**config.mk**
```make
export PLATFORM = ihp-sg13g2
export DESIGN_NAME = apb_uart_master_flat
export DESIGN_NICKNAME = d
export VERILOG_FILES = /design/src/rtl/uart_apb_pkg.sv /design/src/rtl/apb_uart_master_if.sv /design/src/rtl/apb_timeout_cnt.sv /design/src/rtl/apb_uart_master.sv /design/src/flat_wrapper.sv
export SDC_FILE = /design/constraint.sdc
export NUM_CORES = 1
export LEC_CHECK = 0
export BUFFER_PORTS_ARGS = -buffer_cell sg13g2_buf_2
export CAP_MARGIN = 25
export CORE_MARGIN = 30
export CORE_UTILIZATION = 40
export CTS_BUF_LIST = sg13g2_buf_8
export DETAILED_ROUTE_END_ITERATION = 7
export PLACE_DENSITY = 0.65
export SYNTH_ARGS = -nofsm -noshare
export SYNTH_HDL_FRONTEND = slang
export SYNTH_HIERARCHICAL = 1
export SYNTH_SLANG_ARGS = --single-unit
export TNS_END_PERCENT = 20
```
**constraint.sdc**
```tcl
create_clock -name PCLK -period 1.15 [get_ports PCLK]
set_input_delay 0.23 -clock PCLK [delete_from_list [all_inputs] [get_ports PCLK]]
set_output_delay 0.23 -clock PCLK [all_outputs]
set_load 0.01 [all_outputs]
```
**src/rtl/uart_apb_pkg.sv**
```systemverilog
// Shared types and constants for the UART APB initiator.
// State encoding, UART register map and data width.
package uart_apb_pkg;

   localparam int UART_DW = 8;

   localparam logic [1:0] UART_ADDR_BAUD_LO = 2'b00;
   localparam logic [1:0] UART_ADDR_CTRL    = 2'b01;
   localparam logic [1:0] UART_ADDR_TXDATA  = 2'b10;
   localparam logic [1:0] UART_ADDR_STATUS  = 2'b11;

   typedef enum logic [2:0] {
      INIT_BAUD_S,
      INIT_CTRL_S,
      IDLE,
      SETUP,
      ACCESS,
      RESP
   } apb_mst_state_t;

endpackage

```
**src/rtl/apb_uart_master_if.sv**
```systemverilog
// Host command/response handshake plus APB bus bundle.
// master = initiator view, slave = host + APB target view.
interface apb_uart_master_if;
   import uart_apb_pkg::*;

   logic               cmd_valid;
   logic               cmd_ready;
   logic               cmd_write;
   logic [1:0]         cmd_addr;
   logic [UART_DW-1:0] cmd_wdata;
   logic               rsp_valid;
   logic [UART_DW-1:0] rsp_rdata;
   logic               rsp_err;
   logic               init_done;
   logic               PSEL;
   logic               PENABLE;
   logic [1:0]         PADDR;
   logic               PWRITE;
   logic [UART_DW-1:0] PWDATA;
   logic [UART_DW-1:0] PRDATA;
   logic               PREADY;

   modport master (
      input  cmd_valid, cmd_write, cmd_addr, cmd_wdata,
      input  PRDATA, PREADY,
      output cmd_ready, rsp_valid, rsp_rdata, rsp_err, init_done,
      output PSEL, PENABLE, PADDR, PWRITE, PWDATA
   );

   modport slave (
      output cmd_valid, cmd_write, cmd_addr, cmd_wdata,
      output PRDATA, PREADY,
      input  cmd_ready, rsp_valid, rsp_rdata, rsp_err, init_done,
      input  PSEL, PENABLE, PADDR, PWRITE, PWDATA
   );

endinterface

```
**src/rtl/apb_timeout_cnt.sv**
```systemverilog
// ACCESS-phase wait counter with expiry flag.
// Only built when APB_TIMEOUT_EN is defined.
module apb_timeout_cnt #(
   parameter int TIMEOUT_CYCLES = 256
) (
   input  logic i_clk,
   input  logic i_rst,
   input  logic i_clr,
   input  logic i_inc,
   output logic o_expired
);

   localparam int CW = (TIMEOUT_CYCLES > 256) ?
                       $clog2(TIMEOUT_CYCLES) : 8;

   logic [CW-1:0] r_cnt;

   // clear at SETUP, count stalled ACCESS cycles
   always_ff @(posedge i_clk) begin
      if (i_rst || i_clr) begin
         r_cnt <= '0;
      end else if (i_inc) begin
         r_cnt <= r_cnt + CW'(1);
      end
   end

   assign o_expired = i_inc &&
                      (r_cnt == CW'(TIMEOUT_CYCLES - 1));

endmodule

```
**src/rtl/apb_uart_master.sv**
```systemverilog
// APB initiator for the UART core: init writes, then host commands.
// Optional macro APB_TIMEOUT_EN adds an ACCESS-phase timeout.
module apb_uart_master
   import uart_apb_pkg::*;
#(
   parameter logic [UART_DW-1:0] INIT_BAUD      = 8'h0D,
   parameter logic [UART_DW-1:0] INIT_CTRL      = 8'h00,
   parameter int                 TIMEOUT_CYCLES = 256
) (
   input logic                PCLK,
   input logic                PRESET,
   apb_uart_master_if.master  bus
);

   apb_mst_state_t     r_state;
   apb_mst_state_t     w_next;
   apb_mst_state_t     r_ret;
   apb_mst_state_t     w_ret;
   logic [1:0]         r_addr;
   logic [1:0]         w_addr;
   logic               r_write;
   logic               w_wr;
   logic [UART_DW-1:0] r_wdata;
   logic [UART_DW-1:0] w_wdata;
   logic [UART_DW-1:0] r_rdata;
   logic               r_init_done;
   logic               w_load;
   logic               w_setup;
   logic               w_access;
   logic               w_rsp;
   logic               w_done;
   logic               w_expired;

   assign w_setup  = (r_state == SETUP);
   assign w_access = (r_state == ACCESS);
   assign w_rsp    = (r_state == RESP);
   assign w_done   = w_access && bus.PREADY;

`ifdef APB_TIMEOUT_EN
   logic r_err;

   apb_timeout_cnt #(
      .TIMEOUT_CYCLES (TIMEOUT_CYCLES)
   ) u_tmo (
      .i_clk     (PCLK),
      .i_rst     (PRESET),
      .i_clr     (w_setup),
      .i_inc     (w_access && !bus.PREADY),
      .o_expired (w_expired)
   );

   // abort flag reported with the response
   always_ff @(posedge PCLK) begin
      if (PRESET) begin
         r_err <= 1'b0;
      end else if (w_done) begin
         r_err <= 1'b0;
      end else if (w_expired) begin
         r_err <= 1'b1;
      end
   end

   assign bus.rsp_err = w_rsp && r_err;
`else
   logic w_unused_tmo;

   assign w_expired    = 1'b0;
   assign w_unused_tmo = (TIMEOUT_CYCLES != 0);
   assign bus.rsp_err  = 1'b0;
`endif

   // next state and transfer-load decode
   always_comb begin
      w_next  = r_state;
      w_load  = 1'b0;
      w_addr  = r_addr;
      w_wr    = r_write;
      w_wdata = r_wdata;
      w_ret   = r_ret;
      unique case (r_state)
         INIT_BAUD_S: begin
            w_load  = 1'b1;
            w_addr  = UART_ADDR_BAUD_LO;
            w_wr    = 1'b1;
            w_wdata = INIT_BAUD;
            w_ret   = INIT_CTRL_S;
            w_next  = SETUP;
         end
         INIT_CTRL_S: begin
            w_load  = 1'b1;
            w_addr  = UART_ADDR_CTRL;
            w_wr    = 1'b1;
            w_wdata = INIT_CTRL;
            w_ret   = IDLE;
            w_next  = SETUP;
         end
         IDLE: begin
            if (bus.cmd_valid && r_init_done) begin
               w_load  = 1'b1;
               w_addr  = bus.cmd_addr;
               w_wr    = bus.cmd_write;
               w_wdata = bus.cmd_write ? bus.cmd_wdata : '0;
               w_ret   = RESP;
               w_next  = SETUP;
            end
         end
         SETUP: begin
            w_next = ACCESS;
         end
         ACCESS: begin
            if (bus.PREADY) begin
               w_next = r_ret;
            end else if (w_expired) begin
               if (r_ret == RESP) begin
                  w_next = RESP;
               end else if (r_ret == INIT_CTRL_S) begin
                  w_next = INIT_BAUD_S;
               end else begin
                  w_next = INIT_CTRL_S;
               end
            end
         end
         RESP: begin
            w_next = IDLE;
         end
         default: begin
            w_next = INIT_BAUD_S;
         end
      endcase
   end

   // state register
   always_ff @(posedge PCLK) begin
      if (PRESET) begin
         r_state <= INIT_BAUD_S;
      end else begin
         r_state <= w_next;
      end
   end

   // transfer fields held for the whole APB transfer
   always_ff @(posedge PCLK) begin
      if (PRESET) begin
         r_addr  <= '0;
         r_write <= 1'b0;
         r_wdata <= '0;
         r_ret   <= INIT_CTRL_S;
      end else if (w_load) begin
         r_addr  <= w_addr;
         r_write <= w_wr;
         r_wdata <= w_wdata;
         r_ret   <= w_ret;
      end
   end

   // read capture and sticky init completion
   always_ff @(posedge PCLK) begin
      if (PRESET) begin
         r_rdata     <= '0;
         r_init_done <= 1'b0;
      end else if (w_done) begin
         r_rdata <= r_write ? '0 : bus.PRDATA;
         if (r_ret == IDLE) begin
            r_init_done <= 1'b1;
         end
      end else if (w_expired) begin
         r_rdata <= '0;
      end
   end

   assign bus.PSEL      = w_setup || w_access;
   assign bus.PENABLE   = w_access;
   assign bus.PADDR     = r_addr;
   assign bus.PWRITE    = r_write;
   assign bus.PWDATA    = r_wdata;
   assign bus.rsp_valid = w_rsp;
   assign bus.rsp_rdata = w_rsp ? r_rdata : '0;
   assign bus.cmd_ready = (r_state == IDLE) && r_init_done;
   assign bus.init_done = r_init_done;

endmodule

```
**src/flat_wrapper.sv**
```systemverilog
// flat-port wrapper written by rule: the top's interface ports become plain ports
module apb_uart_master_flat import uart_apb_pkg::*;
#(
   parameter logic [UART_DW-1:0] INIT_BAUD      = 8'h0D,
   parameter logic [UART_DW-1:0] INIT_CTRL      = 8'h00,
   parameter int                 TIMEOUT_CYCLES = 256
)
  (PCLK, PRESET, bus_cmd_valid, bus_cmd_write, bus_cmd_addr, bus_cmd_wdata, bus_PRDATA, bus_PREADY, bus_cmd_ready, bus_rsp_valid, bus_rsp_rdata, bus_rsp_err, bus_init_done, bus_PSEL, bus_PENABLE, bus_PADDR, bus_PWRITE, bus_PWDATA);
  apb_uart_master_if bus_i ();
  input logic PCLK;
  input logic PRESET;
  input wire logic [$bits(bus_i.cmd_valid)-1:0] bus_cmd_valid;
  input wire logic [$bits(bus_i.cmd_write)-1:0] bus_cmd_write;
  input wire logic [$bits(bus_i.cmd_addr)-1:0] bus_cmd_addr;
  input wire logic [$bits(bus_i.cmd_wdata)-1:0] bus_cmd_wdata;
  input wire logic [$bits(bus_i.PRDATA)-1:0] bus_PRDATA;
  input wire logic [$bits(bus_i.PREADY)-1:0] bus_PREADY;
  output wire logic [$bits(bus_i.cmd_ready)-1:0] bus_cmd_ready;
  output wire logic [$bits(bus_i.rsp_valid)-1:0] bus_rsp_valid;
  output wire logic [$bits(bus_i.rsp_rdata)-1:0] bus_rsp_rdata;
  output wire logic [$bits(bus_i.rsp_err)-1:0] bus_rsp_err;
  output wire logic [$bits(bus_i.init_done)-1:0] bus_init_done;
  output wire logic [$bits(bus_i.PSEL)-1:0] bus_PSEL;
  output wire logic [$bits(bus_i.PENABLE)-1:0] bus_PENABLE;
  output wire logic [$bits(bus_i.PADDR)-1:0] bus_PADDR;
  output wire logic [$bits(bus_i.PWRITE)-1:0] bus_PWRITE;
  output wire logic [$bits(bus_i.PWDATA)-1:0] bus_PWDATA;
  assign bus_i.cmd_valid = bus_cmd_valid;
  assign bus_i.cmd_write = bus_cmd_write;
  assign bus_i.cmd_addr = bus_cmd_addr;
  assign bus_i.cmd_wdata = bus_cmd_wdata;
  assign bus_i.PRDATA = bus_PRDATA;
  assign bus_i.PREADY = bus_PREADY;
  assign bus_cmd_ready = bus_i.cmd_ready;
  assign bus_rsp_valid = bus_i.rsp_valid;
  assign bus_rsp_rdata = bus_i.rsp_rdata;
  assign bus_rsp_err = bus_i.rsp_err;
  assign bus_init_done = bus_i.init_done;
  assign bus_PSEL = bus_i.PSEL;
  assign bus_PENABLE = bus_i.PENABLE;
  assign bus_PADDR = bus_i.PADDR;
  assign bus_PWRITE = bus_i.PWRITE;
  assign bus_PWDATA = bus_i.PWDATA;
  apb_uart_master #(.INIT_BAUD(INIT_BAUD), .INIT_CTRL(INIT_CTRL), .TIMEOUT_CYCLES(TIMEOUT_CYCLES)) u_core (.PCLK(PCLK), .PRESET(PRESET), .bus(bus_i));
endmodule
```
==> flow_summary_export.csv <==
group,metric,value,unit
timing,finalCritPeriodShare,94.7,%
clock_tree,clk_path_buf_depth,2,
timing,fin_crit,1.09,ns
grt,overflow,0,
synthesis,syn_area_per_cell,16.7,sq um
timing,maxSlewViolCount,0,
timing,hold_viol,0,
clock_tree,cts_hold_repair.buffers,0,
worst_setup_path,path_max_fanout,8,
routing,vias,1194,
routing,viasPerCell,5.12,
placement,post-place-cells,226,
die,die-area,0.0192,sq mm
synthesis,yosys.cell_count.top_type,"dfrbpq_1",
power,switching_power,0.364,mW
worst_setup_path,cp-start-kind,"flip-flop",
clock_tree,root_buffer,"buf_8",
synthesis,ys_top_cells_by_count,"dfrbpq_1 (26), a21oi_1 (16), and2_1 (13)",
die,fp.dieH,139,um
job,drv_cap,0,
worst_setup_path,r2r_cells,5,
worst_setup_path,r2r_start,"u_core/r_state[1]",
die,initial_core_util,41.8,%
layout,layout-drive-gt1-share,25.3,%
routing,routed_wl,5.75,mm
die,io_pins,48,
die,core,0.00591,sq mm
power,p_seq_share,62.9,%
die,die_w,139,um
grt,antenna_found_initial,0,
synthesis,yosysWarnings,4,
timing,clock_skew,0.00166,ns
routing,routedWlPerCell,24.7,um
timing,fin_tns_setup,0,ns
power,peakVddDrop,3.74,mV
synthesis,netlist_instances,148,
layout,final-instance-count-excl-fill,233,
placement,place_congestion,0.520,
power,switching_share,17.6,%
worst_setup_path,r2r_end,"u_core/bus.PWDATA[6]",
placement,dp_hpwl,4.84,mm
power,leakagePower,184,nW
layout,nNetsFinal,256,
power,p_comb_share,10.2,%
layout,antenna_cells,0,
grt,grt_pass1_wl,8.47,mm
timing,finalSetupViolations,0,
routing,drcViolationCount,0,
worst_setup_path,reg2reg_slack,0.15,ns
timing,max_slew_margin,91.9,%
clock_tree,clock_latency,0.14,ns
min_path,hp-start,"bus_cmd_wdata[4]",
synthesis,synth.yosys.seq_area_share,51.5,%
routing,ant_nets,0,
worst_setup_path,cp.arrival,0.86,ns
status,outcome,"finished clean",
timing,drv_fanout,0,
synthesis,yosys_register_bits,26,
min_path,hp-class,"input port to flip-flop",
clock_tree,cts.sinks,26,
worst_setup_path,worstSetupPathType,"flip-flop to primary output",
clock_tree,cts_max_level,2,
power,p_per_area,648,mW/mm^2
layout,syn2layout_area_growth,28.6,%
timing,tightest_slew,0.203,ns
power,pwr-share-clk,26.9,%
die,num_rows,20,
routing,drt_iter0_drc,25,
clock_tree,clkSlewWorstSetupHoldPaths,0.03,ns
synthesis,yosysTopAreaCellShare,51.5,%
grt,grt_pass1_vias,1226,
synthesis,synth_cell_types,25,
clock_tree,cts_tree,"done",
grt,grt_start_max_net_pins,9,
power,p_int,1.70,mW
timing,grt_setup_unrepaired,"yes",
routing,dr.pass1.iters,4,
min_path,worstHoldPathCells,3,
grt,grt_usage,4.10,%
die,tapCellCount,0,
worst_setup_path,endpoint_kind,"primary output",
layout,final_area,0.00318,sq mm
synthesis,synth_area,0.00247,sq mm
min_path,holdPathEnd,"u_core/bus.PWDATA[4]",
synthesis,yosys.area.top_type,"dfrbpq_1",
placement,placed_cell_area,0.00302,sq mm
clock_tree,cts_made_buffers,5,
timing,fmax,0.918,GHz
placement,numPortBuffers,46,
synthesis,synth.area.top_cells,"dfrbpq_1 (52%), a21oi_1 (5.9%), and2_1 (4.8%), nand2b_1 (4.4%), nand3b_1 (4.1%)",
synthesis,ys.flop_type,"dfrbpq_1",
worst_setup_path,worstPathRequired,0.92,ns
-- power groups by stage --
stage               clock network (mW)  registers (mW)  logic (mW)
detailed placement                   0            1.31       0.206
global placement                     0            1.31       0.202
CTS                              0.569            1.30       0.208
finish                           0.554            1.30       0.210
floorplan                            0            1.31       0.136
global route                     0.607            1.30       0.234
-- repair_timing --
action,in CTS,in global routing
setup buffers,0,0
pin swaps,0,0
endpoints found under the setup margin,8,13
gates resized for setup,4,4
-- worst max-delay path: stages, from the launching register on --
cell and delay, ns:
dfrbpq_2 0.22, nor2b_2 0.12, and2_2 0.13, buf_8 0.08, and2_1 0.09, buf_2 0.08
-- metal layers --
metal | up-vias | global-route usage [%] | routed length (um)
Metal1 | 661 | - | -
Metal2 | 521 | 10.1 | 3140
Metal3 | 12 | 6.66 | 2560
Metal4 | 0 | 0 | 49
Metal5 | - | 0 | 0
-- sequential cells by signal, indices dropped and copies added, names as in the netlist --
register / cells
u_core/bus.PWRITE: 1
u_core/r_rdata: 8
u_core/bus.PADDR: 2
u_core/bus.init_done: 1
u_core/r_state: 3
u_core/r_ret: 3
u_core/bus.PWDATA: 8
-- worst max path at each step --
stage | endpoint | from | depth (start not counted) | slack (ns)
2_1_floorplan | bus_rsp_rdata[0] | u_core/r_state[2] | 4 | 0.21
3_3_place_gp | bus_rsp_rdata[3] | u_core/r_state[2] | 5 | 0.1
3_5_place_dp | bus_rsp_rdata[1] | u_core/r_state[2] | 5 | 0.05
4_1_cts | bus_rsp_rdata[1] | u_core/r_state[2] | 5 | 0.01
5_1_grt | bus_rsp_rdata[4] | u_core/r_state[2] | 5 | -0.003
6_report | bus_rsp_rdata[1] | u_core/r_state[2] | 5 | 0.06
-- cells by family (layout without fill, tap and decap cells) --
logic type      Yosys count  in the layout  share of synthesized area (%)
flops                    26             26                           51.5
buf+inv                  17             77                           8.66
other cells               2             27                          0.587
compound gates           32             32                           12.5
simple gates             71             71                           26.7
-- placed cells by master (no fill, tap or decap), drive strengths merged, types with 2 or more instances in the layout --
cell     n
buf     67
nand3b   8
or2      2
and2    13
nand3    6
nor2b    4
and3     3
inv     10
a21oi   16
tiehi   26
nor2     7
nand2   10
o21ai    8
nand2b  12
dfrbpq  26
a21o     3
nor3     4
a22oi    5
-- area by class of cell --
class,instances,area (sq um)
Clock inverter,2,10.9
Inverter,8,43.5
Timing Repair Buffer,62,552
Clock buffer,5,118
Fill cell,355,2730
Tie cell,27,196
Sequential cell,26,1280
Multi-Input combinational cell,103,983
-- through the flow --
stage	util (%)	hold WS (ns)	total power, mW	setup WS (ns)
global placement	51.0	0.281	1.51	0.0992
detailed placement	51.0	0.288	1.51	0.0480
global route	53.8	0.243	2.14	-0.00340
CTS	53.4	0.240	2.07	0.0148
finish	53.8	0.247	2.06	0.0612
floorplan	-	0.272	1.44	0.210
No activity file was read; power rests on OpenSTA's default activity.
